The PDK used here is IHP SG13G2 with a modified .lib file: the timing, capacitance and power values were changed, while the .lef, .gds and wire RC files are unchanged. All results below are for the modified .lib, and differ from what the original PDK gives.

[src/rtl/dispatcher_pkg.sv]
// Shared definitions for the instruction dispatcher: legal ALU opcodes,
// dispatcher FSM state encoding and the opcode legality check.
package dispatcher_pkg;

  localparam logic [7:0] OP_ADD  = 8'h01;
  localparam logic [7:0] OP_SUB  = 8'h02;
  localparam logic [7:0] OP_AND  = 8'h03;
  localparam logic [7:0] OP_OR   = 8'h04;
  localparam logic [7:0] OP_XOR  = 8'h05;
  localparam logic [7:0] OP_NOT  = 8'h06;
  localparam logic [7:0] OP_SHL  = 8'h07;
  localparam logic [7:0] OP_SHR  = 8'h08;
  localparam logic [7:0] OP_INC  = 8'h09;
  localparam logic [7:0] OP_DEC  = 8'h0A;
  localparam logic [7:0] OP_NAND = 8'h0B;
  localparam logic [7:0] OP_XNOR = 8'h0C;

  localparam logic [7:0] OP_MIN  = OP_ADD;
  localparam logic [7:0] OP_MAX  = OP_XNOR;

  typedef enum logic [1:0] {
    EMPTY     = 2'd0,
    WAIT_CORE = 2'd1,
    ISSUE     = 2'd2
  } disp_state_e;

  function automatic logic is_legal_opcode(input logic [7:0] op);
    return (op >= OP_MIN) && (op <= OP_MAX);
  endfunction

endpackage

[src/rtl/sync_fifo.sv]
// Single-clock FIFO with registered pointers/count and a combinational head.
// DEPTH must be a power of two so the pointers wrap by natural overflow.
module sync_fifo #(
  parameter int WIDTH = 24,
  parameter int DEPTH = 8
) (
  input  logic                     clk,
  input  logic                     reset,
  input  logic                     wr_en,
  input  logic [WIDTH-1:0]         wr_data,
  input  logic                     rd_en,
  output logic [WIDTH-1:0]         rd_data,
  output logic                     full,
  output logic                     empty,
  output logic [$clog2(DEPTH):0]   count
);

  localparam int AW = $clog2(DEPTH);
  localparam int CW = AW + 1;

  logic [WIDTH-1:0] mem_q [DEPTH];
  logic [AW-1:0]    wr_ptr_q, wr_ptr_d;
  logic [AW-1:0]    rd_ptr_q, rd_ptr_d;
  logic [CW-1:0]    count_q, count_d;
  logic             wr_ok, rd_ok;

  always_comb begin
    wr_ok    = wr_en && !full;
    rd_ok    = rd_en && !empty;
    wr_ptr_d = wr_ptr_q + AW'(wr_ok);
    rd_ptr_d = rd_ptr_q + AW'(rd_ok);
    count_d  = count_q + CW'(wr_ok) - CW'(rd_ok);
  end

  always_ff @(posedge clk or posedge reset) begin
    if (reset) begin
      wr_ptr_q <= '0;
      rd_ptr_q <= '0;
      count_q  <= '0;
    end else begin
      wr_ptr_q <= wr_ptr_d;
      rd_ptr_q <= rd_ptr_d;
      count_q  <= count_d;
    end
  end

  // Storage is data only; stale entries are unreachable once the pointers reset.
  always_ff @(posedge clk) begin
    if (wr_ok) mem_q[wr_ptr_q] <= wr_data;
  end

  assign rd_data = mem_q[rd_ptr_q];
  assign full    = (count_q == CW'(DEPTH));
  assign empty   = (count_q == '0);
  assign count   = count_q;

endmodule

[src/rtl/instr_dispatcher.sv]
// Buffers ALU instructions and issues them round-robin to NUM_CORES cores.
// Optional DISPATCH_TRAP_EN: illegal opcodes raise a sticky trap that blocks input.
module instr_dispatcher
  import dispatcher_pkg::*;
#(
  parameter int NUM_CORES  = 4,
  parameter int FIFO_DEPTH = 8,
  parameter int OPERAND_W  = 8
) (
  input  logic                          clk,
  input  logic                          reset,
`ifdef DISPATCH_TRAP_EN
  output logic                          trap,
  input  logic                          trap_clear,
`endif
  input  logic                          in_valid,
  output logic                          in_ready,
  input  logic [7:0]                    in_opcode,
  input  logic [OPERAND_W-1:0]          in_op_a,
  input  logic [OPERAND_W-1:0]          in_op_b,
  output logic [NUM_CORES-1:0]          out_valid,
  input  logic [NUM_CORES-1:0]          out_ready,
  output logic [7:0]                    out_opcode,
  output logic [OPERAND_W-1:0]          out_op_a,
  output logic [OPERAND_W-1:0]          out_op_b,
  output logic [$clog2(FIFO_DEPTH):0]   fifo_count,
  output logic [7:0]                    illegal_count,
  output logic                          busy
);

  localparam int CW = $clog2(FIFO_DEPTH) + 1;
  localparam int TW = $clog2(NUM_CORES);
  localparam int IW = 8 + 2 * OPERAND_W;

  function automatic logic [7:0] sat_inc(input logic [7:0] v);
    return (v == 8'hFF) ? v : v + 8'd1;
  endfunction

  function automatic logic [TW-1:0] core_add(input logic [TW-1:0] base, input int off);
    int s;
    s = int'(base) + off;
    if (s >= NUM_CORES) s = s - NUM_CORES;
    return TW'(s);
  endfunction

  disp_state_e            state_q, state_d;
  logic [TW-1:0]          rr_ptr_q, rr_ptr_d;
  logic [TW-1:0]          target_q, target_d;
  logic [NUM_CORES-1:0]   out_valid_q, out_valid_d;
  logic [7:0]             opcode_q, opcode_d;
  logic [OPERAND_W-1:0]   op_a_q, op_a_d;
  logic [OPERAND_W-1:0]   op_b_q, op_b_d;
  logic [7:0]             illegal_q, illegal_d;
  logic                   in_ready_q, in_ready_d;
  logic                   trap_q, trap_d;

  logic                   accept, legal, fifo_wr, fifo_pop;
  logic                   fifo_full, fifo_empty;
  logic [IW-1:0]          fifo_rd_data;
  logic [CW-1:0]          fifo_count_nxt;
  logic [NUM_CORES-1:0]   ready_rot;
  logic                   found;
  logic [TW-1:0]          sel;

  sync_fifo #(
    .WIDTH (IW),
    .DEPTH (FIFO_DEPTH)
  ) u_fifo (
    .clk     (clk),
    .reset   (reset),
    .wr_en   (fifo_wr),
    .wr_data ({in_opcode, in_op_a, in_op_b}),
    .rd_en   (fifo_pop),
    .rd_data (fifo_rd_data),
    .full    (fifo_full),
    .empty   (fifo_empty),
    .count   (fifo_count)
  );

  // Rotate readiness so bit 0 is rr_ptr; the lowest set bit is the next core.
  always_comb begin
    ready_rot = NUM_CORES'({out_ready, out_ready} >> rr_ptr_q);
    found     = 1'b0;
    sel       = rr_ptr_q;
    for (int k = NUM_CORES - 1; k >= 0; k--) begin
      if (ready_rot[k]) begin
        found = 1'b1;
        sel   = core_add(rr_ptr_q, k);
      end
    end
  end

  always_comb begin
    state_d     = state_q;
    rr_ptr_d    = rr_ptr_q;
    target_d    = target_q;
    out_valid_d = out_valid_q;
    opcode_d    = opcode_q;
    op_a_d      = op_a_q;
    op_b_d      = op_b_q;
    fifo_pop    = 1'b0;
    case (state_q)
      EMPTY: begin
        if (!fifo_empty) begin
          fifo_pop                   = 1'b1;
          {opcode_d, op_a_d, op_b_d} = fifo_rd_data;
          state_d                    = WAIT_CORE;
        end
      end
      WAIT_CORE: begin
        if (found) begin
          target_d    = sel;
          out_valid_d = NUM_CORES'(1) << sel;
          state_d     = ISSUE;
        end
      end
      ISSUE: begin
        // Offer is held, target fixed, until the selected core takes it.
        if (out_ready[target_q]) begin
          rr_ptr_d    = core_add(target_q, 1);
          out_valid_d = '0;
          if (!fifo_empty) begin
            fifo_pop                   = 1'b1;
            {opcode_d, op_a_d, op_b_d} = fifo_rd_data;
            state_d                    = WAIT_CORE;
          end else begin
            state_d = EMPTY;
          end
        end
      end
      default: state_d = EMPTY;
    endcase
  end

  always_comb begin
    accept         = in_valid && in_ready_q;
    legal          = is_legal_opcode(in_opcode);
    fifo_wr        = accept && legal && !fifo_full;
    illegal_d      = (accept && !legal) ? sat_inc(illegal_q) : illegal_q;
    fifo_count_nxt = fifo_count + CW'(fifo_wr) - CW'(fifo_pop);
`ifdef DISPATCH_TRAP_EN
    trap_d         = (trap_q && !trap_clear) || (accept && !legal);
`else
    trap_d         = 1'b0;
`endif
    in_ready_d     = (fifo_count_nxt != CW'(FIFO_DEPTH)) && !trap_d;
  end

  always_ff @(posedge clk or posedge reset) begin
    if (reset) begin
      state_q     <= EMPTY;
      rr_ptr_q    <= '0;
      target_q    <= '0;
      out_valid_q <= '0;
      opcode_q    <= '0;
      op_a_q      <= '0;
      op_b_q      <= '0;
      illegal_q   <= '0;
      in_ready_q  <= 1'b1;
      trap_q      <= 1'b0;
    end else begin
      state_q     <= state_d;
      rr_ptr_q    <= rr_ptr_d;
      target_q    <= target_d;
      out_valid_q <= out_valid_d;
      opcode_q    <= opcode_d;
      op_a_q      <= op_a_d;
      op_b_q      <= op_b_d;
      illegal_q   <= illegal_d;
      in_ready_q  <= in_ready_d;
      trap_q      <= trap_d;
    end
  end

`ifdef DISPATCH_TRAP_EN
  assign trap = trap_q;
`else
  logic unused_trap;
  assign unused_trap = trap_q;
`endif

  assign in_ready      = in_ready_q;
  assign out_valid     = out_valid_q;
  assign out_opcode    = opcode_q;
  assign out_op_a      = op_a_q;
  assign out_op_b      = op_b_q;
  assign illegal_count = illegal_q;
  assign busy          = (fifo_count != '0) || (state_q != EMPTY);

endmodule

[config.mk]
export PLATFORM = ihp-sg13g2
export DESIGN_NAME = instr_dispatcher
export DESIGN_NICKNAME = d
export VERILOG_FILES = /design/src/rtl/dispatcher_pkg.sv /design/src/rtl/sync_fifo.sv /design/src/rtl/instr_dispatcher.sv
export SDC_FILE = /design/constraint.sdc
export NUM_CORES = 1
export LEC_CHECK = 0
export ABC_AREA = 1
export BUFFER_PORTS_ARGS = -buffer_cell sg13g2_buf_2
export CORE_MARGIN = 20
export CORE_UTILIZATION = 47
export CTS_BUF_LIST = sg13g2_buf_16
export DETAILED_ROUTE_END_ITERATION = 6
export LIB_FILES = /design/modified/sg13g2_stdcell_typ_1p20V_25C.lib
export PLACE_DENSITY = 0.69
export SLEW_MARGIN = 20
export SYNTH_ARGS = -nofsm -noshare
export SYNTH_HDL_FRONTEND = slang
export SYNTH_SLANG_ARGS = --single-unit
[constraint.sdc]
create_clock -name clk -period 3.3 [get_ports clk]
set_input_delay 0.165 -clock clk [delete_from_list [all_inputs] [get_ports clk]]
set_output_delay 0.165 -clock clk [all_outputs]
set_load 0.01 [all_outputs]
[ihp-sg13g2_excerpts/config.mk]
# From ihp-sg13g2/config.mk (excerpt)
# The design's config.mk overrides what is set with ?=.
export DONT_USE_CELLS += \
sg13g2_lgcp_1 \
sg13g2_sighold \
sg13g2_slgcp_1 \
sg13g2_dfrbp_2
export MIN_ROUTING_LAYER    ?= Metal2
export MAX_ROUTING_LAYER    ?= Metal5
[ihp-sg13g2_excerpts/tech.lef]
# From ihp-sg13g2/lef/sg13g2_tech.lef (excerpt)
LAYER Metal1
  TYPE ROUTING ;
  DIRECTION HORIZONTAL ;
  PITCH 0.42 ;
  WIDTH 0.16 ;
END Metal1
LAYER Metal2
  TYPE ROUTING ;
  DIRECTION VERTICAL ;
  PITCH 0.48 ;
  WIDTH 0.20 ;
END Metal2
LAYER Metal3
  TYPE ROUTING ;
  DIRECTION HORIZONTAL ;
  PITCH 0.42 ;
  WIDTH 0.20 ;
END Metal3
LAYER Metal4
  TYPE ROUTING ;
  DIRECTION VERTICAL ;
  PITCH 0.48 ;
  WIDTH 0.20 ;
END Metal4
LAYER Metal5
  TYPE ROUTING ;
  DIRECTION HORIZONTAL ;
  PITCH 0.42 ;
  WIDTH 0.20 ;
END Metal5
# From ihp-sg13g2/lef/sg13g2_stdcell.lef (excerpt)
SITE CoreSite
  CLASS CORE ;
  SIZE 0.48 BY 3.78 ;
END CoreSite
[ihp-sg13g2_excerpts/setRC.tcl]
# From ihp-sg13g2/setRC.tcl (excerpt)
# kohm/um and pF/um, for estimates until the routed wires are extracted.
set_layer_rc -layer Metal2 -resistance 2.53519E-03 -capacitance 1.69121E-04
set_layer_rc -layer Metal3 -resistance 1.54329E-03 -capacitance 1.82832E-04
set_layer_rc -layer Metal4 -resistance 6.31424E-04 -capacitance 1.66454E-04
set_layer_rc -layer Metal5 -resistance 6.84051E-04 -capacitance 8.57431E-05
set_wire_rc -signal -resistance 2.07259E-03 -capacitance 1.73072E-04
set_wire_rc -clock -resistance 2.48603E-03 -capacitance 1.44812E-04
[ihp-sg13g2_excerpts/modified/cells.lib]
/* modified .lib (not the original values) */
/* An excerpt, not the whole library; the values are the modified ones that the flow read. It holds,
   for a selection of cell families, the type with the most total area after synthesis of run 1. It
   also covers part of the worst setup path after layout of run 1. Delay tables are given for some
   arcs of that path, cut to the rows and columns near its slews and loads. Where several tables fit
   an arc's edges, the slowest sets its delay; tables that set no delay on this path are left out.
   The other tables are samples, cut to their first index points. Other cells, attributes and tables
   are omitted. */
/* /design/modified/sg13g2_stdcell_typ_1p20V_25C.lib (modified) */
library (sg13g2_stdcell_typ_1p20V_25C) {
  delay_model : table_lookup;
  capacitive_load_unit (1,pf);
  leakage_power_unit : "1pW";
  time_unit : "1ns";
  voltage_unit : "1V";
  input_threshold_pct_fall : 50;
  input_threshold_pct_rise : 50;
  nom_voltage : 1.2;
  output_threshold_pct_fall : 50;
  output_threshold_pct_rise : 50;
  slew_lower_threshold_pct_fall : 20;
  slew_lower_threshold_pct_rise : 20;
  slew_upper_threshold_pct_fall : 80;
  slew_upper_threshold_pct_rise : 80;
  power_lut_template (POWER_7x7ds1) {
    variable_1 : input_transition_time;
    variable_2 : total_output_net_capacitance;
  }
  lu_table_template (TIMING_DELAY_7x7ds1) {
    variable_1 : input_net_transition;
    variable_2 : total_output_net_capacitance;
  }
  power_lut_template (passive_POWER_7x1ds1) {
    variable_1 : input_transition_time;
  }
  cell (sg13g2_a21oi_1) {
    area : 9.072;
    cell_leakage_power : 74.41;
    pin (Y) {
      direction : "output";
      function : "!((A1*A2)+B1)";
      timing () {
        related_pin : "B1";
        timing_sense : negative_unate;
        timing_type : combinational;
        when : "(A1 * !A2)";
        cell_rise (TIMING_DELAY_7x7ds1) {
          index_1 ("0.0186, 0.0966, 0.174");
          index_2 ("0.001, 0.0234, 0.039");
          values ( \
            "0.0469069, 0.188555, 0.284568", \
            "0.0757627, 0.225906, 0.322182", \
            "0.0933466, 0.261526, 0.358806" \
          );
        }
      }
      internal_power () {
        related_pin : "B1";
        rise_power (POWER_7x7ds1) {
          index_1 ("0.0186, 0.0966");
          index_2 ("0.001, 0.0234");
          values ( \
            "0.00169768, 0.0020364", \
            "0.00165268, 0.00184801" \
          );
        }
      }
    }
    pin (A1) {
      direction : "input";
      capacitance : 0.00304406;
      rise_capacitance : 0.00301578;
      fall_capacitance : 0.00307234;
    }
    pin (A2) {
      direction : "input";
      capacitance : 0.00307998;
      rise_capacitance : 0.00312678;
      fall_capacitance : 0.00303319;
    }
    pin (B1) {
      direction : "input";
      capacitance : 0.00290707;
      rise_capacitance : 0.00297829;
      fall_capacitance : 0.00283587;
    }
  }
  cell (sg13g2_and2_1) {
    area : 9.072;
    cell_leakage_power : 140.362;
    pin (X) {
      direction : "output";
      function : "(A*B)";
      timing () {
        related_pin : "A";
        timing_sense : positive_unate;
        timing_type : combinational;
        cell_rise (TIMING_DELAY_7x7ds1) {
          index_1 ("0.0186, 0.0966");
          index_2 ("0.001, 0.0234");
          values ( \
            "0.0444193, 0.0905049", \
            "0.0659864, 0.112724" \
          );
        }
      }
    }
    pin (A) {
      direction : "input";
      capacitance : 0.00368671;
      rise_capacitance : 0.00368934;
      fall_capacitance : 0.00368407;
    }
    pin (B) {
      direction : "input";
      capacitance : 0.00367737;
      rise_capacitance : 0.00375477;
      fall_capacitance : 0.00359997;
    }
  }
  cell (sg13g2_buf_2) {
    area : 9.072;
    pin (X) {
      direction : "output";
      function : "A";
      timing () {
        related_pin : "A";
        timing_sense : positive_unate;
        timing_type : combinational;
        cell_fall (TIMING_DELAY_7x7ds1) {
          index_1 ("0.0186, 0.0966");
          index_2 ("0.001, 0.0468");
          values ( \
            "0.0695944, 0.139728", \
            "0.110955, 0.18257" \
          );
        }
      }
    }
    pin (A) {
      direction : "input";
      capacitance : 0.00385031;
      rise_capacitance : 0.00391461;
      fall_capacitance : 0.00378601;
    }
  }
  cell (sg13g2_buf_8) {
    area : 23.5872;
    cell_leakage_power : 457.175;
    pin (X) {
      direction : "output";
      function : "A";
    }
    pin (A) {
      direction : "input";
      capacitance : 0.0125917;
      rise_capacitance : 0.012802;
      fall_capacitance : 0.0123814;
    }
  }
  cell (sg13g2_dfrbpq_1) {
    area : 48.9888;
    cell_leakage_power : 612.619;
    pin (Q) {
      direction : "output";
      function : "IQ";
      timing () {
        related_pin : "CLK";
        timing_sense : non_unate;
        timing_type : rising_edge;
        cell_rise (TIMING_DELAY_7x7ds1) {
          index_1 ("0.0186, 0.0966");
          index_2 ("0.001, 0.0234");
          values ( \
            "0.128176, 0.181676", \
            "0.158984, 0.212956" \
          );
        }
      }
    }
    pin (CLK) {
      direction : "input";
      capacitance : 0.00312974;
      rise_capacitance : 0.00335537;
      fall_capacitance : 0.0028665;
      internal_power () {
        rise_power (passive_POWER_7x1ds1) {
          index_1 ("0.0186, 0.0966, 0.174");
          values ( \
            "0.00817463, 0.00788877, 0.00790831" \
          );
        }
      }
    }
    pin (D) {
      direction : "input";
      capacitance : 0.00160417;
      rise_capacitance : 0.00159277;
      fall_capacitance : 0.00161558;
    }
    pin (RESET_B) {
      direction : "input";
      capacitance : 0.00574793;
      rise_capacitance : 0.00575915;
      fall_capacitance : 0.00573857;
    }
    ff (IQ,IQN) {
      clear : "RESET_B'";
      clocked_on : "CLK";
      next_state : "D";
    }
  }
  cell (sg13g2_inv_1) {
    area : 5.4432;
    cell_leakage_power : 61.7431;
    pin (Y) {
      direction : "output";
      function : "!(A)";
    }
    pin (A) {
      direction : "input";
      capacitance : 0.00329757;
      rise_capacitance : 0.00335708;
      fall_capacitance : 0.00323807;
    }
  }
  cell (sg13g2_inv_4) {
    area : 10.8864;
    pin (Y) {
      direction : "output";
      function : "!(A)";
      timing () {
        related_pin : "A";
        timing_sense : negative_unate;
        timing_type : combinational;
        cell_rise (TIMING_DELAY_7x7ds1) {
          index_1 ("0.0186, 0.0966");
          index_2 ("0.001, 0.0936");
          values ( \
            "0.0120312, 0.0607749", \
            "0.0223675, 0.0913133" \
          );
        }
      }
    }
    pin (A) {
      direction : "input";
      capacitance : 0.0129043;
      rise_capacitance : 0.0131356;
      fall_capacitance : 0.0126728;
    }
  }
  cell (sg13g2_mux2_1) {
    area : 18.144;
    cell_leakage_power : 169.974;
    pin (X) {
      direction : "output";
      function : "(!S*A0)+(S*A1)";
      timing () {
        related_pin : "A0";
        timing_sense : positive_unate;
        timing_type : combinational;
        cell_rise (TIMING_DELAY_7x7ds1) {
          index_1 ("0.0186, 0.0966, 0.174");
          index_2 ("0.001, 0.0234");
          values ( \
            "0.074652, 0.141382", \
            "0.108209, 0.175254", \
            "0.131045, 0.198933" \
          );
        }
      }
    }
    pin (A0) {
      direction : "input";
      capacitance : 0.00378155;
      rise_capacitance : 0.00383929;
      fall_capacitance : 0.00372379;
    }
    pin (A1) {
      direction : "input";
      capacitance : 0.00392307;
      rise_capacitance : 0.00398058;
      fall_capacitance : 0.00386556;
    }
    pin (S) {
      direction : "input";
      capacitance : 0.00686842;
      rise_capacitance : 0.00693136;
      fall_capacitance : 0.00680548;
    }
  }
  cell (sg13g2_nand2_1) {
    area : 7.2576;
    cell_leakage_power : 61.7467;
    pin (Y) {
      direction : "output";
      function : "!(A*B)";
    }
    pin (A) {
      direction : "input";
      capacitance : 0.00354969;
      rise_capacitance : 0.003601;
      fall_capacitance : 0.00349839;
    }
    pin (B) {
      direction : "input";
      capacitance : 0.00366309;
      rise_capacitance : 0.00380812;
      fall_capacitance : 0.00351805;
    }
  }
  cell (sg13g2_nand2b_2) {
    area : 14.5152;
    pin (Y) {
      direction : "output";
      function : "!(!A_N*B)";
      timing () {
        related_pin : "B";
        timing_sense : negative_unate;
        timing_type : combinational;
        cell_fall (TIMING_DELAY_7x7ds1) {
          index_1 ("0.0966, 0.174");
          index_2 ("0.001, 0.0468");
          values ( \
            "0.04515, 0.15845", \
            "0.0560264, 0.191817" \
          );
        }
      }
    }
    pin (A_N) {
      direction : "input";
      capacitance : 0.00270561;
      rise_capacitance : 0.00274547;
      fall_capacitance : 0.00266575;
    }
    pin (B) {
      direction : "input";
      capacitance : 0.00690726;
      rise_capacitance : 0.00702131;
      fall_capacitance : 0.00679322;
    }
  }
  cell (sg13g2_nor2_1) {
    area : 7.2576;
    cell_leakage_power : 76.2896;
    pin (Y) {
      direction : "output";
      function : "!(A+B)";
      timing () {
        related_pin : "B";
        timing_sense : negative_unate;
        timing_type : combinational;
        cell_rise (TIMING_DELAY_7x7ds1) {
          index_1 ("0.0186, 0.0966, 0.174");
          index_2 ("0.001, 0.0234, 0.039, 0.0648");
          values ( \
            "0.0233928, 0.110803, 0.170265, 0.268081", \
            "0.0384901, 0.134104, 0.193631, 0.291824", \
            "0.046645, 0.156056, 0.216433, 0.314579" \
          );
        }
      }
      internal_power () {
        related_pin : "B";
        rise_power (POWER_7x7ds1) {
          index_1 ("0.0186, 0.0966, 0.174");
          index_2 ("0.001, 0.0234");
          values ( \
            "0.00188939, 0.00224278", \
            "0.00181883, 0.00202853", \
            "0.00194916, 0.00200982" \
          );
        }
      }
    }
    pin (A) {
      direction : "input";
      capacitance : 0.00343597;
      rise_capacitance : 0.00340376;
      fall_capacitance : 0.00346817;
    }
    pin (B) {
      direction : "input";
      capacitance : 0.00329854;
      rise_capacitance : 0.00338183;
      fall_capacitance : 0.00321523;
    }
  }
  cell (sg13g2_nor3_2) {
    area : 16.3296;
    pin (Y) {
      direction : "output";
      function : "!(A+B+C)";
      timing () {
        related_pin : "A";
        timing_sense : negative_unate;
        timing_type : combinational;
        cell_rise (TIMING_DELAY_7x7ds1) {
          index_1 ("0.0186, 0.0966, 0.174");
          index_2 ("0.001, 0.0468");
          values ( \
            "0.0460815, 0.181179", \
            "0.0626277, 0.199235", \
            "0.0724515, 0.213581" \
          );
        }
      }
    }
    pin (A) {
      direction : "input";
      capacitance : 0.00650845;
      rise_capacitance : 0.00643412;
      fall_capacitance : 0.00658278;
    }
    pin (B) {
      direction : "input";
      capacitance : 0.00649953;
      rise_capacitance : 0.00649767;
      fall_capacitance : 0.00650139;
    }
    pin (C) {
      direction : "input";
      capacitance : 0.00629619;
      rise_capacitance : 0.00648976;
      fall_capacitance : 0.00610261;
    }
  }
  cell (sg13g2_o21ai_1) {
    area : 9.072;
    cell_leakage_power : 89.9144;
    pin (Y) {
      direction : "output";
      function : "!((A1+A2)*B1)";
      timing () {
        related_pin : "A1";
        timing_sense : negative_unate;
        timing_type : combinational;
        cell_rise (TIMING_DELAY_7x7ds1) {
          index_1 ("0.0186, 0.0966, 0.174");
          index_2 ("0.001, 0.0234, 0.039");
          values ( \
            "0.051468, 0.172193, 0.254858", \
            "0.0734182, 0.197145, 0.280027", \
            "0.0876907, 0.218499, 0.301685" \
          );
        }
      }
    }
    pin (A1) {
      direction : "input";
      capacitance : 0.00330412;
      rise_capacitance : 0.0033949;
      fall_capacitance : 0.00321334;
    }
    pin (A2) {
      direction : "input";
      capacitance : 0.00327379;
      rise_capacitance : 0.00345699;
      fall_capacitance : 0.00309059;
    }
    pin (B1) {
      direction : "input";
      capacitance : 0.00314544;
      rise_capacitance : 0.00323363;
      fall_capacitance : 0.00305725;
    }
  }
  cell (sg13g2_tiehi) {
    area : 7.2576;
    cell_leakage_power : 46.4529;
    pin (L_HI) {
      direction : "output";
      function : "1";
    }
  }
  cell (sg13g2_xnor2_1) {
    area : 14.5152;
    cell_leakage_power : 124.651;
    pin (Y) {
      direction : "output";
      function : "!(A^B)";
      timing () {
        related_pin : "A";
        timing_sense : non_unate;
        timing_type : combinational;
        cell_rise (TIMING_DELAY_7x7ds1) {
          index_1 ("0.0186, 0.0966, 0.174");
          index_2 ("0.001, 0.0234");
          values ( \
            "0.0462367, 0.158453", \
            "0.0696471, 0.185796", \
            "0.0841901, 0.209412" \
          );
        }
      }
    }
    pin (A) {
      direction : "input";
      capacitance : 0.00567801;
      rise_capacitance : 0.00571153;
      fall_capacitance : 0.00564449;
    }
    pin (B) {
      direction : "input";
      capacitance : 0.00513919;
      rise_capacitance : 0.00516071;
      fall_capacitance : 0.00511768;
    }
  }
}
The following results are with the modified .lib, not the original.
Use of the excerpt's cells after synthesis of run 1:

Instances and area
* dfrbpq_1: count 245, total area 12002.3 µm²
* nor2_1: count 294, total area 2133.7 µm²
* a21oi_1: count 155, total area 1406.2 µm²
* o21ai_1: count 124, total area 1124.9 µm²
* buf_8: count 37, total area 872.7 µm²
* inv_1: count 156, total area 849.1 µm²
* nand2_1: count 93, total area 675.0 µm²
* mux2_1: count 24, total area 435.5 µm²
* xnor2_1: count 13, total area 188.7 µm²
* buf_2: count 13, total area 117.9 µm²
* nor3_2: count 3, total area 49.0 µm²
* and2_1: count 3, total area 27.2 µm²
* inv_4: count 2, total area 21.8 µm²
* nand2b_2: count 1, total area 14.5 µm²
* tiehi: count 1, total area 7.3 µm²
* types not in the excerpt (16): count 189, total area 1873.8 µm²
* total: count 1353, total area 21799.5 µm²

Worst setup path after layout of run 1, arc by arc:

With extracted wires. A load is pins plus wire; the timer also models wire resistance, so a delay can differ from the table's value at that load.

* path kind: input port to flip-flop
* arrival at the input port: 0.1650 ns

Arcs
* dlygate4sd3_1: timing arc A -> X, edge in and out fall -> fall, input wire delay 0.0001 ns, input slew 0.0002 ns, fanout 1, load capacitance 0.0065 pF, cell delay 0.4194 ns, arrival at the output 0.5846 ns
* buf_2: timing arc A -> X, edge in and out fall -> fall, input wire delay 0.0001 ns, input slew 0.0530 ns, fanout 2, load capacitance 0.0184 pF, cell delay 0.1146 ns, arrival at the output 0.6992 ns
* inv_4: timing arc A -> Y, edge in and out fall -> rise, input wire delay 0.0002 ns, input slew 0.0464 ns, fanout 2, load capacitance 0.0099 pF, cell delay 0.0211 ns, arrival at the output 0.7205 ns
* buf_1: timing arc A -> X, edge in and out rise -> rise, input wire delay 0.0000 ns, input slew 0.0161 ns, fanout 8, load capacitance 0.0417 pF, cell delay 0.1878 ns, arrival at the output 0.9084 ns
* nor3_1: timing arc A -> Y, edge in and out rise -> fall, input wire delay 0.0003 ns, input slew 0.1994 ns, fanout 2, load capacitance 0.0108 pF, cell delay 0.0797 ns, arrival at the output 0.9884 ns
* nor3_2: timing arc A -> Y, edge in and out fall -> rise, input wire delay 0.0000 ns, input slew 0.0562 ns, fanout 5, load capacitance 0.0343 pF, cell delay 0.1525 ns, arrival at the output 1.1409 ns
* nand2b_2: timing arc B -> Y, edge in and out rise -> fall, input wire delay 0.0006 ns, input slew 0.1602 ns, fanout 4, load capacitance 0.0168 pF, cell delay 0.0993 ns, arrival at the output 1.2408 ns
* nor2_1: timing arc B -> Y, edge in and out fall -> rise, input wire delay 0.0001 ns, input slew 0.0762 ns, fanout 4, load capacitance 0.0359 pF, cell delay 0.1756 ns, arrival at the output 1.4165 ns
* buf_1: timing arc A -> X, edge in and out rise -> rise, input wire delay 0.0004 ns, input slew 0.2015 ns, fanout 7, load capacitance 0.0407 pF, cell delay 0.2555 ns, arrival at the output 1.6724 ns
* buf_1: timing arc A -> X, edge in and out rise -> rise, input wire delay 0.0012 ns, input slew 0.1954 ns, fanout 7, load capacitance 0.0318 pF, cell delay 0.2261 ns, arrival at the output 1.8997 ns
* buf_1: timing arc A -> X, edge in and out rise -> rise, input wire delay 0.0005 ns, input slew 0.1550 ns, fanout 8, load capacitance 0.0385 pF, cell delay 0.2362 ns, arrival at the output 2.1365 ns
* nor2_1: timing arc B -> Y, edge in and out rise -> fall, input wire delay 0.0008 ns, input slew 0.1851 ns, fanout 1, load capacitance 0.0036 pF, cell delay 0.0446 ns, arrival at the output 2.1818 ns
* a21oi_1: timing arc B1 -> Y, edge in and out fall -> rise, input wire delay 0.0000 ns, input slew 0.0311 ns, fanout 1, load capacitance 0.0068 pF, cell delay 0.0885 ns, arrival at the output 2.2703 ns

* arrival time: 2.2704 ns
* data required time: 3.5245 ns
* path slack: 1.2542 ns

The following results are with the modified .lib, not the original.
==> results by group, run 1 <==
Status
  • Outcome: finished, final reports clean

Final layout
  • Ant diodes: 0
  • Nets: 1744
  • Fill cells: 2481
  • Share of layout cells above drive strength 1: between 8 and 9%
  • Post-route cell area: 25480 µm²
  • Post-layout util: 55.98%
  • P&R area growth vs syn: 16.89%

STA
  • Pins Over Slew Limit: 0
  • RSZ-0062 raised after global routing: no
  • Max_slew headroom: approximately 84%
  • Endpoints failing setup: 0
  • Max-fanout violation count: 0
  • Setup_tns: 0 ps
  • Least-Margin Pin Slew: 412.2 ps
  • Clk_skew: 5.654 ps
  • Period utilization: 62.00%
  • Max Clk Rate: 0.4888 GHz
  • Crit path time final: just over 2000 ps
  • Fin. Hold Viols: 0

Clock network
  • Worst skew pair latency: 340 ps
  • Clock buffer count from CTS: 40
  • Root buffer cell: buf_16
  • Clock Path Buffers: 3
  • Post-CTS setup buffers: 0
  • CTS tree: done
  • Reg clk slew, reported paths: approximately 30 ps
  • CTS Hold Buffers Added: 19
  • H-tree level count: 3
  • CTS Sinks: between 200 and 250
  • CTS-repair resized insts: 0

Place
  • Port bufs: 72
  • HPWL after DPL: around 30000 µm
  • GPL Wtd Cong: 0.4709
  • Area after DPL: 23300 µm²

Global route
  • Total GRT Usage: 8.065%
  • Vias in the first global route: slightly below 10k
  • Initial antenna violation count: 0
  • First-pass GRT wire length: roughly 63000 µm
  • Grt ovf: 0
  • Largest net degree at the start of global routing: 9

Worst setup path
  • R2r startpoint: u_fifo.rd_ptr_q[2]
  • Most used cell along the critical path: buf_1
  • Crit. End Element: register
  • CP max stage cell: dlygate4sd3_1
  • Crit Path Max Fanout: 8
  • Crit path DAT: 2270 ps
  • Required @ worst endpoint: 3520 ps
  • Reg2Reg Setup Slack: around 1500 ps
  • CP Class: in -> reg
  • Cell count of the worst reg-to-reg path: 9
  • Crit start category: input port
  • Worst r2r dst: out_op_a[2]
  • CP cell instances: dlygate4sd3_1 > buf_2 > inv_4 > buf_1 > nor3_1 > nor3_2 > nand2b_2 > nor2_1 > buf_1 > buf_1 > buf_1 > nor2_1 > a21oi_1
  • CP peak stage delay: 420 ps

Pwr
  • PwrDens: between 300 and 400 nW/µm²
  • Worst VDD drop: just over 9 mV
  • LEAKAGE: 1.151 µW

Floorplan
  • Well Taps: 0
  • Die W: 255.4 µm
  • Num rows: between 50 and 60
  • Die ar.: 65210 µm²
  • Core area: ~46000 µm²
  • Starting Density: 47.89%
  • Chip height: around 260 µm
  • Io pins: 73

Detailed routing
  • Vias per cell: between 5 and 6
  • DR vias: 9242
  • Routed WL per cell: 23.04 µm
  • DRT iter0 DRCs: 378
  • Routed WL: 39460 µm
  • Drt pass-1 iters: 4
  • # DRC: 0
  • Post-route ant nets: 0

Logic synthesis
  • Synth Register Bits: approximately 250
  • Mapped Cells: ~1.4k
  • XOR/XNOR share of the synthesized area: under 10%
  • Mux cell area share after synthesis: 1.998%
  • Compound-cell area share of the yosys netlist: 12.32%
  • Seq/Total Area, Yosys: 55.06%
  • Netlist cell types: 31
  • Synth Cell Area: 21800 µm²
  • Post-synthesis simple-gate area fraction: a little under a fifth
  • Yosys top cell by area: dfrbpq_1
  • Yosys top cell area share: 55.06%
  • Syn. warnings: 1
  • Synth area leaders: dfrbpq_1 (55%), nor2_1 (9.8%), a21oi_1 (6.5%), o21ai_1 (5.2%), buf_8 (4.0%)
  • Largest family of logic cells by synthesized area: simple AND/OR/NAND/NOR gates
  • Mean Syn Cell Area: between 15 and 20 µm²

Hold path
  • Worst hold stages: 3
  • Worst Hold End: u_fifo.mem_q[1][19]
  • HP Class: in -> reg
  • Hold_sp: in_opcode[3]

Job
  • Total of max-cap violations: 0
power by group:
part	switching, µW	internal (µW)
clock	1080	2370
combinational	1660	1090
sequential	276	3620
worst max-delay path: cells and delay by family:
kind / cells / cell delay, ps
buffers and inverters: 7 / 1470
AO/OA/AOI/OAI: 1 / 90
AND/OR/NAND/NOR: 5 / 550
state kept, by name, summed over array words and instances (netlist names):
| signal | count |
|---|---|
| out_valid | 4 |
| u_fifo.mem_q | 192 |
| out_opcode | 8 |
| target_q | 2 |
| in_ready | 1 |
| u_fifo.count | 4 |
| u_fifo.rd_ptr_q | 3 |
| out_op_b | 8 |
| u_fifo.wr_ptr_q | 3 |
| out_op_a | 8 |
| rr_ptr_q | 2 |
| state_q | 2 |
| illegal_count | 8 |
cells in the final DEF, fill, tap and decap left out, drive strengths merged:
| cell | instances |
|---|---|
| xnor2 | 13 |
| o21ai | 124 |
| mux2 | 24 |
| nor4 | 1 |
| nor2b | 38 |
| buf | 231 |
| dlygate4sd3 | 19 |
| nand3 | 1 |
| nand2b | 4 |
| a21oi | 155 |
| dfrbpq | 245 |
| and2 | 3 |
| nor2 | 297 |
| nand2 | 95 |
| a22oi | 13 |
| tiehi | 192 |
| and3 | 1 |
| xor2 | 3 |
| inv | 178 |
| nor3 | 75 |
| a221oi | 1 |
cells in the mapped netlist (all sizes together):
| cell type | number |
|---|---|
| nor3 | 75 |
| dfrbpq | 245 |
| nor2 | 297 |
| a22oi | 13 |
| nor4 | 1 |
| a21oi | 155 |
| and3 | 1 |
| a221oi | 1 |
| xnor2 | 13 |
| buf | 82 |
| mux2 | 24 |
| and2 | 3 |
| o21ai | 124 |
| nand3 | 1 |
| xor2 | 3 |
| nor2b | 38 |
| tiehi | 1 |
| nand2 | 95 |
| nand2b | 4 |
| inv | 177 |
kinds of logic (layout without fill, tap and decap cells):
group                     Yosys count  count (layout)
AOI/OAI and AO/OA                 293             293
xor gates and xnor gates           16              16
buffers and inverters             259             428
DFF                               245             245
muxes                              24              24
other                               1             192
and+or+nand+nor                   515             515
layout make-up:
class | count | area, µm² | share of cell area (%)
flip-flops and latches | 245 | 12000 | 47.10
multi-input cells | 848 | 7385 | 28.98
clock buffers | 41 | 1860 | 7.299
repair buffers | 209 | 1822 | 7.149
tie cells | 192 | 1393 | 5.469
inverters | 177 | 1009 | 3.959
clock inverters | 1 | 10.89 | 0.04272
stage by stage:
step	hold slack (ps)	std cells	power (µW)	worst slack [ps]
6_report	36.80	1713	10100	1254
5_1_grt	3.755	1713	10610	1105
4_1_cts	0.7891	1713	10140	1267
3_5_place_dp	206.6	1652	6652	1311
3_3_place_gp	205.0	1652	6593	1363
2_1_floorplan	197.5	1544	5814	2193
how the worst max path moves through the flow:
stage                     from             endpoint  slack (ps)  depth (start not counted)
3_3_place_gp      in_opcode[3]   u_fifo.mem_q[2][2]        1360                         13
4_1_cts           in_opcode[2]  u_fifo.mem_q[7][11]        1270                         13
6_report          in_opcode[2]  u_fifo.mem_q[4][10]        1250                         13
3_5_place_dp      in_opcode[3]  u_fifo.mem_q[0][13]        1310                         11
2_1_floorplan  u_fifo.count[2]   u_fifo.mem_q[2][0]        2190                         10
5_1_grt           in_opcode[2]   u_fifo.mem_q[1][8]        1110                         13
layer usage:
layer | track usage (%) | vias to the layer above | part of all wire, % | wire length, µm
Metal5 | 0 | - | 0 | 0
Metal4 | 0.02003 | 0 | 1.8 | 722
Metal3 | 13.58 | 111 | 46 | 18130
Metal2 | 19.23 | 4113 | 52 | 20610
Metal1 | - | 5018 | - | -
No activity file was read; power rests on OpenSTA's default activity.
==> run 2, diff against run 1 <==
==> constraint.sdc (replaced) <==
create_clock -name clk -period 1.9 [get_ports clk]
set_input_delay 0.095 -clock clk [delete_from_list [all_inputs] [get_ports clk]]
set_output_delay 0.095 -clock clk [all_outputs]
set_load 0.01 [all_outputs]
The following results are with the modified .lib, not the original.
==> run 2 against run 1 <==
Critical endpoint is now u_fifo.mem_q[0][16]. Via count is 2.4% higher. Sequential power is 74% higher. First-iteration DRC count is 2.6% lower. Cell count is 1.2% higher. Worst hold slack better by 2.1 ps. Clock skew is 14 ps higher. Largest cell class unchanged. Sequential share of layout area is 0.52 points lower. Sequential cell count stayed put. Die area stayed put.
==> results by group, run 2 (same netlist as run 1, synthesis figures left out) <==
STA
  • Crit path time final: 1602 ps
  • Pins Over Slew Limit: 0
  • Clk_skew: approximately 20 ps
  • Max-fanout violation count: 0
  • Period utilization: between 80% and 90%
  • Max Clk Rate: 0.6241 GHz
  • Max_slew headroom: between 80% and 90%
  • Least-Margin Pin Slew: around 310 ps
  • Setup_tns: 0 ps
  • Endpoints failing setup: 0
  • Fin. Hold Viols: 0
  • RSZ-0062 raised after global routing: no

Final layout
  • Reg with most FFs: u_fifo.mem_q
  • Max FFs per register: 192
  • Leading cell type in the layout, fill and taps excluded: nor2_1
  • P&R area growth vs syn: 18.19%
  • Post-route cell area: 25760 µm²
  • Highest-count cells in the layout ignoring fill and taps: nor2_1 (294), dfrbpq_1 (245), tiehi (192)
  • Post-Layout Cell Count: 1734
  • Ant diodes: 0
  • Share of layout cells above drive strength 1: 9.400%
  • Fill cells: 2448
  • Nets: 1765

Clock network
  • CTS Sinks: approximately 250
  • Reg clk slew, reported paths: 30 ps
  • CTS-repair resized insts: 0
  • CTS Hold Buffers Added: 24
  • Root buffer cell: buf_16
  • H-tree level count: 3
  • Clock buffer count from CTS: 40
  • Post-CTS setup buffers: 0
  • Worst skew pair latency: roughly 350 ps
  • Clock Path Buffers: 3
  • CTS tree: done

Pwr
  • Worst VDD drop: 10.71 mV
  • LEAKAGE: approximately 1.1 µW
  • PwrDens: about 680 nW/µm²

Global route
  • Total GRT Usage: under 10%
  • Vias in the first global route: a little under 10k
  • Initial antenna violation count: 0
  • First-pass GRT wire length: roughly 62000 µm
  • Largest net degree at the start of global routing: 9
  • Grt ovf: 0

Worst setup path
  • Cell count of the worst reg-to-reg path: 9
  • Crit path DAT: 1830 ps
  • Crit Path Max Fanout: 7
  • Crit. End Element: register
  • CP max stage cell: dlygate4sd3_1
  • CP Class: in -> reg
  • Required @ worst endpoint: 2130 ps
  • CP peak stage delay: 410 ps
  • CP cell instances: dlygate4sd3_1 > buf_2 > inv_4 > nand3_1 > nand2_2 > nor3_2 > nand2b_2 > nor2_1 > buf_1 > buf_1 > nor2_1 > a21oi_1
  • Crit start category: input port

Detailed routing
  • # DRC: 0
  • Post-route ant nets: 0
  • Vias per cell: roughly 5.5
  • Drt pass-1 iters: 4
  • DRT iter0 DRCs: 368
  • Routed WL per cell: 22.80 µm
  • DR vias: 9467
  • Routed WL: 39540 µm

Floorplan
  • Die W: 255.4 µm
  • Well Taps: 0
  • Io pins: 73
  • Die ar.: 65210 µm²
  • Num rows: between 50 and 60
  • Starting Density: between 40% and 50%
  • Core area: between 40000 and 50000 µm²
  • Chip height: between 200 and 300 µm

Status
  • Outcome: finished, final reports clean

Hold path
  • Worst hold stages: 5
  • HP Class: in -> reg

Place
  • Area after DPL: 23500 µm²
  • GPL Wtd Cong: 0.4727
  • Port bufs: between 70 and 80
  • DP Cell Count: 1668
  • HPWL after DPL: 30070 µm

Job
  • Total of max-cap violations: 0
## run 2: cell types whose count changed in the layout (fill, tap and decap cells not counted)
| cell | before | now |
|---|---|---|
| buf_2 | 73 | 84 |
| dlygate4sd3_1 | 19 | 24 |
| buf_8 | 0 | 4 |
| buf_1 | 117 | 118 |
## run 2: critical path: cells and delay by family
family | cells | cell delay [ps]
buffers and inverters | 5 | 1020
and+or+nand+nor | 6 | 640
AOI/OAI and AO/OA | 1 | 90
## run 2: area by class of cell
cell class | count | area [µm²] | area share (%)
clock buffers | 41 | 1860 | 7.218
clock inverters | 1 | 10.89 | 0.04225
inverters | 177 | 1009 | 3.916
multi-input cells | 848 | 7385 | 28.66
flip-flops and latches | 245 | 12000 | 46.58
tie cells | 192 | 1393 | 5.408
repair buffers | 230 | 2105 | 8.169
## run 2: final timing paths
path | to | startpoint | slack [ps]
min in group asynchronous | illegal_count[5] | reset | 470
setup / recovery | u_fifo.mem_q[0][16] | in_opcode[3] | 300
setup reg to reg | u_fifo.mem_q[0][16] | u_fifo.count[2] | 370
hold reg to reg | u_fifo.mem_q[6][21] | u_fifo.mem_q[6][21] | 210
hold / removal | u_fifo.count[0] | in_opcode[7] | 40
max in group asynchronous | out_op_b[4] | reset | 790
## run 2: metal layers
| layer | GRT usage [%] | wire length, µm | up-vias |
|---|---|---|---|
| Metal5 | 0 | 38 | - |
| Metal4 | 0.06009 | 947 | 2 |
| Metal3 | 13.27 | 18010 | 157 |
| Metal2 | 19.52 | 20540 | 4235 |
| Metal1 | - | - | 5073 |
## run 2: power breakdown
part / internal, µW / total [µW] / switching [µW]
Clock: 4110 / 5980 / 1870
Sequential: 6290 / 6770 / 488
Combinational: 1960 / 4830 / 2880
## run 2: stage by stage
stage / total power [µW] / hold WS (ps) / setup slack, ps / utilization [%]
after CTS: 17650 / 0.3187 / 323.3 / 56.60
after detailed placement: 11600 / 204.9 / 383.4 / 51.63
after global placement: 11500 / 204.5 / 450.4 / 51.63
after global routing: 18460 / 7.517 / 149.9 / 56.60
after floorplan: 10100 / 176.6 / 793.1 / -
final: 17590 / 38.93 / 297.7 / 56.60
==> run 3, diff against run 2 <==
--- a/config.mk
+++ b/config.mk
@@ -12,7 +12,7 @@
 export CTS_BUF_LIST = sg13g2_buf_16
 export DETAILED_ROUTE_END_ITERATION = 6
 export LIB_FILES = /design/modified/sg13g2_stdcell_typ_1p20V_25C.lib
-export PLACE_DENSITY = 0.69
+export PLACE_DENSITY = 0.72
 export SLEW_MARGIN = 20
 export SYNTH_ARGS = -nofsm -noshare
 export SYNTH_HDL_FRONTEND = slang
==> constraint.sdc (replaced) <==
create_clock -name clk -period 1.4 [get_ports clk]
set_input_delay 0.07 -clock clk [delete_from_list [all_inputs] [get_ports clk]]
set_output_delay 0.07 -clock clk [all_outputs]
set_load 0.01 [all_outputs]
The following results are with the modified .lib, not the original.
==> run 3 against run 2 <==
Die area did not move. Critical path depth stayed put. Sequential power increased by 36%. Combinational power up 44%. First-iteration DRC count is 26% higher. Core utilization grew 0.96 points. Critical endpoint is now u_fifo.mem_q[3][18]. Highest routed layer is now Metal4.
==> results by group, run 3 (same netlist as run 1, synthesis figures left out) <==
STA
  • RSZ-0062 raised after global routing: yes
  • Least-Margin Pin Slew: about 360 ps
  • Crit path time final: 1341 ps
  • Max-fanout violation count: 0
  • Endpoints failing setup: 0
  • Clk_skew: 11.80 ps
  • Max_slew headroom: a little under nine tenths
  • Period utilization: 95.80%
  • Max Clk Rate: 0.7456 GHz
  • Pins Over Slew Limit: 0
  • Setup_tns: 0 ps
  • Fin. Hold Viols: 0

Floorplan
  • Starting Density: 47.89%
  • Chip height: roughly 260 µm
  • Io pins: between 70 and 80
  • Well Taps: 0
  • Core area: roughly 46000 µm²
  • Die ar.: 65210 µm²
  • Die W: 255.4 µm
  • Num rows: 56

Detailed routing
  • Drt pass-1 iters: 4
  • Routed WL: 39660 µm
  • # DRC: 0
  • Routed WL per cell: roughly 23 µm
  • Routed wl Metal3: 16760 µm
  • DR vias: 9467
  • Routed wl Metal4: 876 µm
  • DRT iter0 DRCs: between 400 and 500
  • Vias per cell: ~5.4
  • Post-route ant nets: 0
  • Metal2 wire length: 22020 µm

Final layout
  • Fill cells: 2433
  • Post-Layout Cell Count: between 1.5k and 2k
  • Nets: 1776
  • Highest-count cells in the layout ignoring fill and taps: nor2_1 (294), dfrbpq_1 (244), tiehi (192)
  • Reg with most FFs: u_fifo.mem_q
  • Leading cell type in the layout, fill and taps excluded: nor2_1
  • Share of layout cells above drive strength 1: 12.32%
  • P&R area growth vs syn: 20.18%
  • Max FFs per register: 192
  • Multi-input logic area: between 7000 and 8000 µm²
  • Area taken by flip-flops and latches: ~12000 µm²
  • Ant diodes: 0

Pwr
  • Sequential share of power: 38.0%
  • Worst VDD drop: 29.48 mV
  • PwrDens: 927.6 nW/µm²
  • Psw: around 7200 µW
  • Power Internal: roughly 17000 µW
  • Clk pwr share: around 33%
  • Comb pwr share: 28.6%
  • LEAKAGE: 1.128 µW
  • Sw Ratio: just under 30%

Worst setup path
  • Required @ worst endpoint: 1640 ps
  • Crit. End Element: register
  • Crit path DAT: 1590 ps
  • CP Class: in -> reg
  • CP startpoint: in_valid
  • R2r startpoint: u_fifo.count[0]
  • Crit start category: input port
  • Crit Path Max Fanout: 8

Place
  • Port bufs: 72
  • HPWL after DPL: 30540 µm
  • DP Cell Count: between 1.5k and 2k
  • GPL Wtd Cong: 0.4750

Global route
  • First-pass GRT wire length: about 63000 µm
  • Initial antenna violation count: 0
  • Largest net degree at the start of global routing: 9
  • Total GRT Usage: 8.044%
  • Vias in the first global route: 9783
  • Grt ovf: 0

Job
  • Total of max-cap violations: 0

Clock network
  • Worst skew pair latency: 340 ps
  • CTS tree: done
  • Clock Path Buffers: 3
  • CTS Sinks: 245
  • H-tree level count: 3
  • Root buffer cell: buf_16
  • Reg clk slew, reported paths: 30 ps
  • Clock buffer count from CTS: 40

Hold path
  • HP Class: in -> async

Status
  • Outcome: finished, final reports clean
## run 3: path summary, 6_finish.rpt
| kind | end | slack (ps) | depth (start not counted) |
|---|---|---|---|
| worst max-delay path | u_fifo.mem_q[3][18] | 60 | 12 |
| worst min register to register | u_fifo.mem_q[1][21] | 210 | 2 |
| max in group asynchronous | out_op_a[3] | 860 | 4 |
| min in group clk | illegal_count[7] | 60 | 7 |
| worst min-delay path | illegal_count[3] | 50 | 2 |
| worst max register to register | u_fifo.mem_q[3][18] | 90 | 11 |
## run 3: cell type report
class,count,share of cell area [%]
clock inverter,1,0.04155
inverter,177,3.850
sequential,245,45.82
timing repair buffer,241,9.633
multi-input combinational,848,28.24
clock buffer,41,7.098
tie,192,5.319
## run 3: layer usage
metal   GRT usage, %  share of wire [%]
Metal4        0.1002                2.2
Metal5             0                  0
Metal3         12.43                 42
Metal2         20.52                 56
## run 3: power by group through the flow
stage | Combinational (µW) | Clock, µW | Sequential (µW)
final | 6960 | 8110 | 9230
after global routing | 7770 | 8390 | 9350
after CTS | 6960 | 8160 | 9240
after detailed placement | 6860 | 0 | 9290
after global placement | 6690 | 0 | 9250
after floorplan | 4550 | 0 | 9150
## run 3: timing repair
action	CTS	global route
resized for setup	1	16
endpoints found under the setup margin	4	67
setup buffers	0	4
pin swaps	0	3
hold buffers	22	0
hold endpoints to repair	122	0
## run 3: through the flow
| step | utilization [%] | setup WS, ps | total power [µW] | area [µm²] | hold WS [ps] |
|---|---|---|---|---|---|
| final | 57.56 | 58.77 | 24300 | 26200 | 48.55 |
| after global routing | 57.56 | -29.94 | 25520 | 26200 | 23.07 |
| after CTS | 57.33 | 37.65 | 24350 | 26090 | 15.79 |
| after detailed placement | 52.42 | 27.99 | 16140 | 23860 | 206.8 |
| after global placement | 52.42 | 40.19 | 15950 | 23860 | 204.8 |
| after floorplan | - | 293.1 | 13710 | 23190 | 151.6 |
## run 3: worst max-delay path, cell delays in order
cell           delay (ps)
dlygate4sd3_1         400
buf_2                  80
nor2b_1                80
o21ai_1                60
nor3_2                120
nand2_2               140
nor3_2                210
buf_8                 170
buf_1                 130
nand2_1                60
o21ai_1                40
inv_1                  30
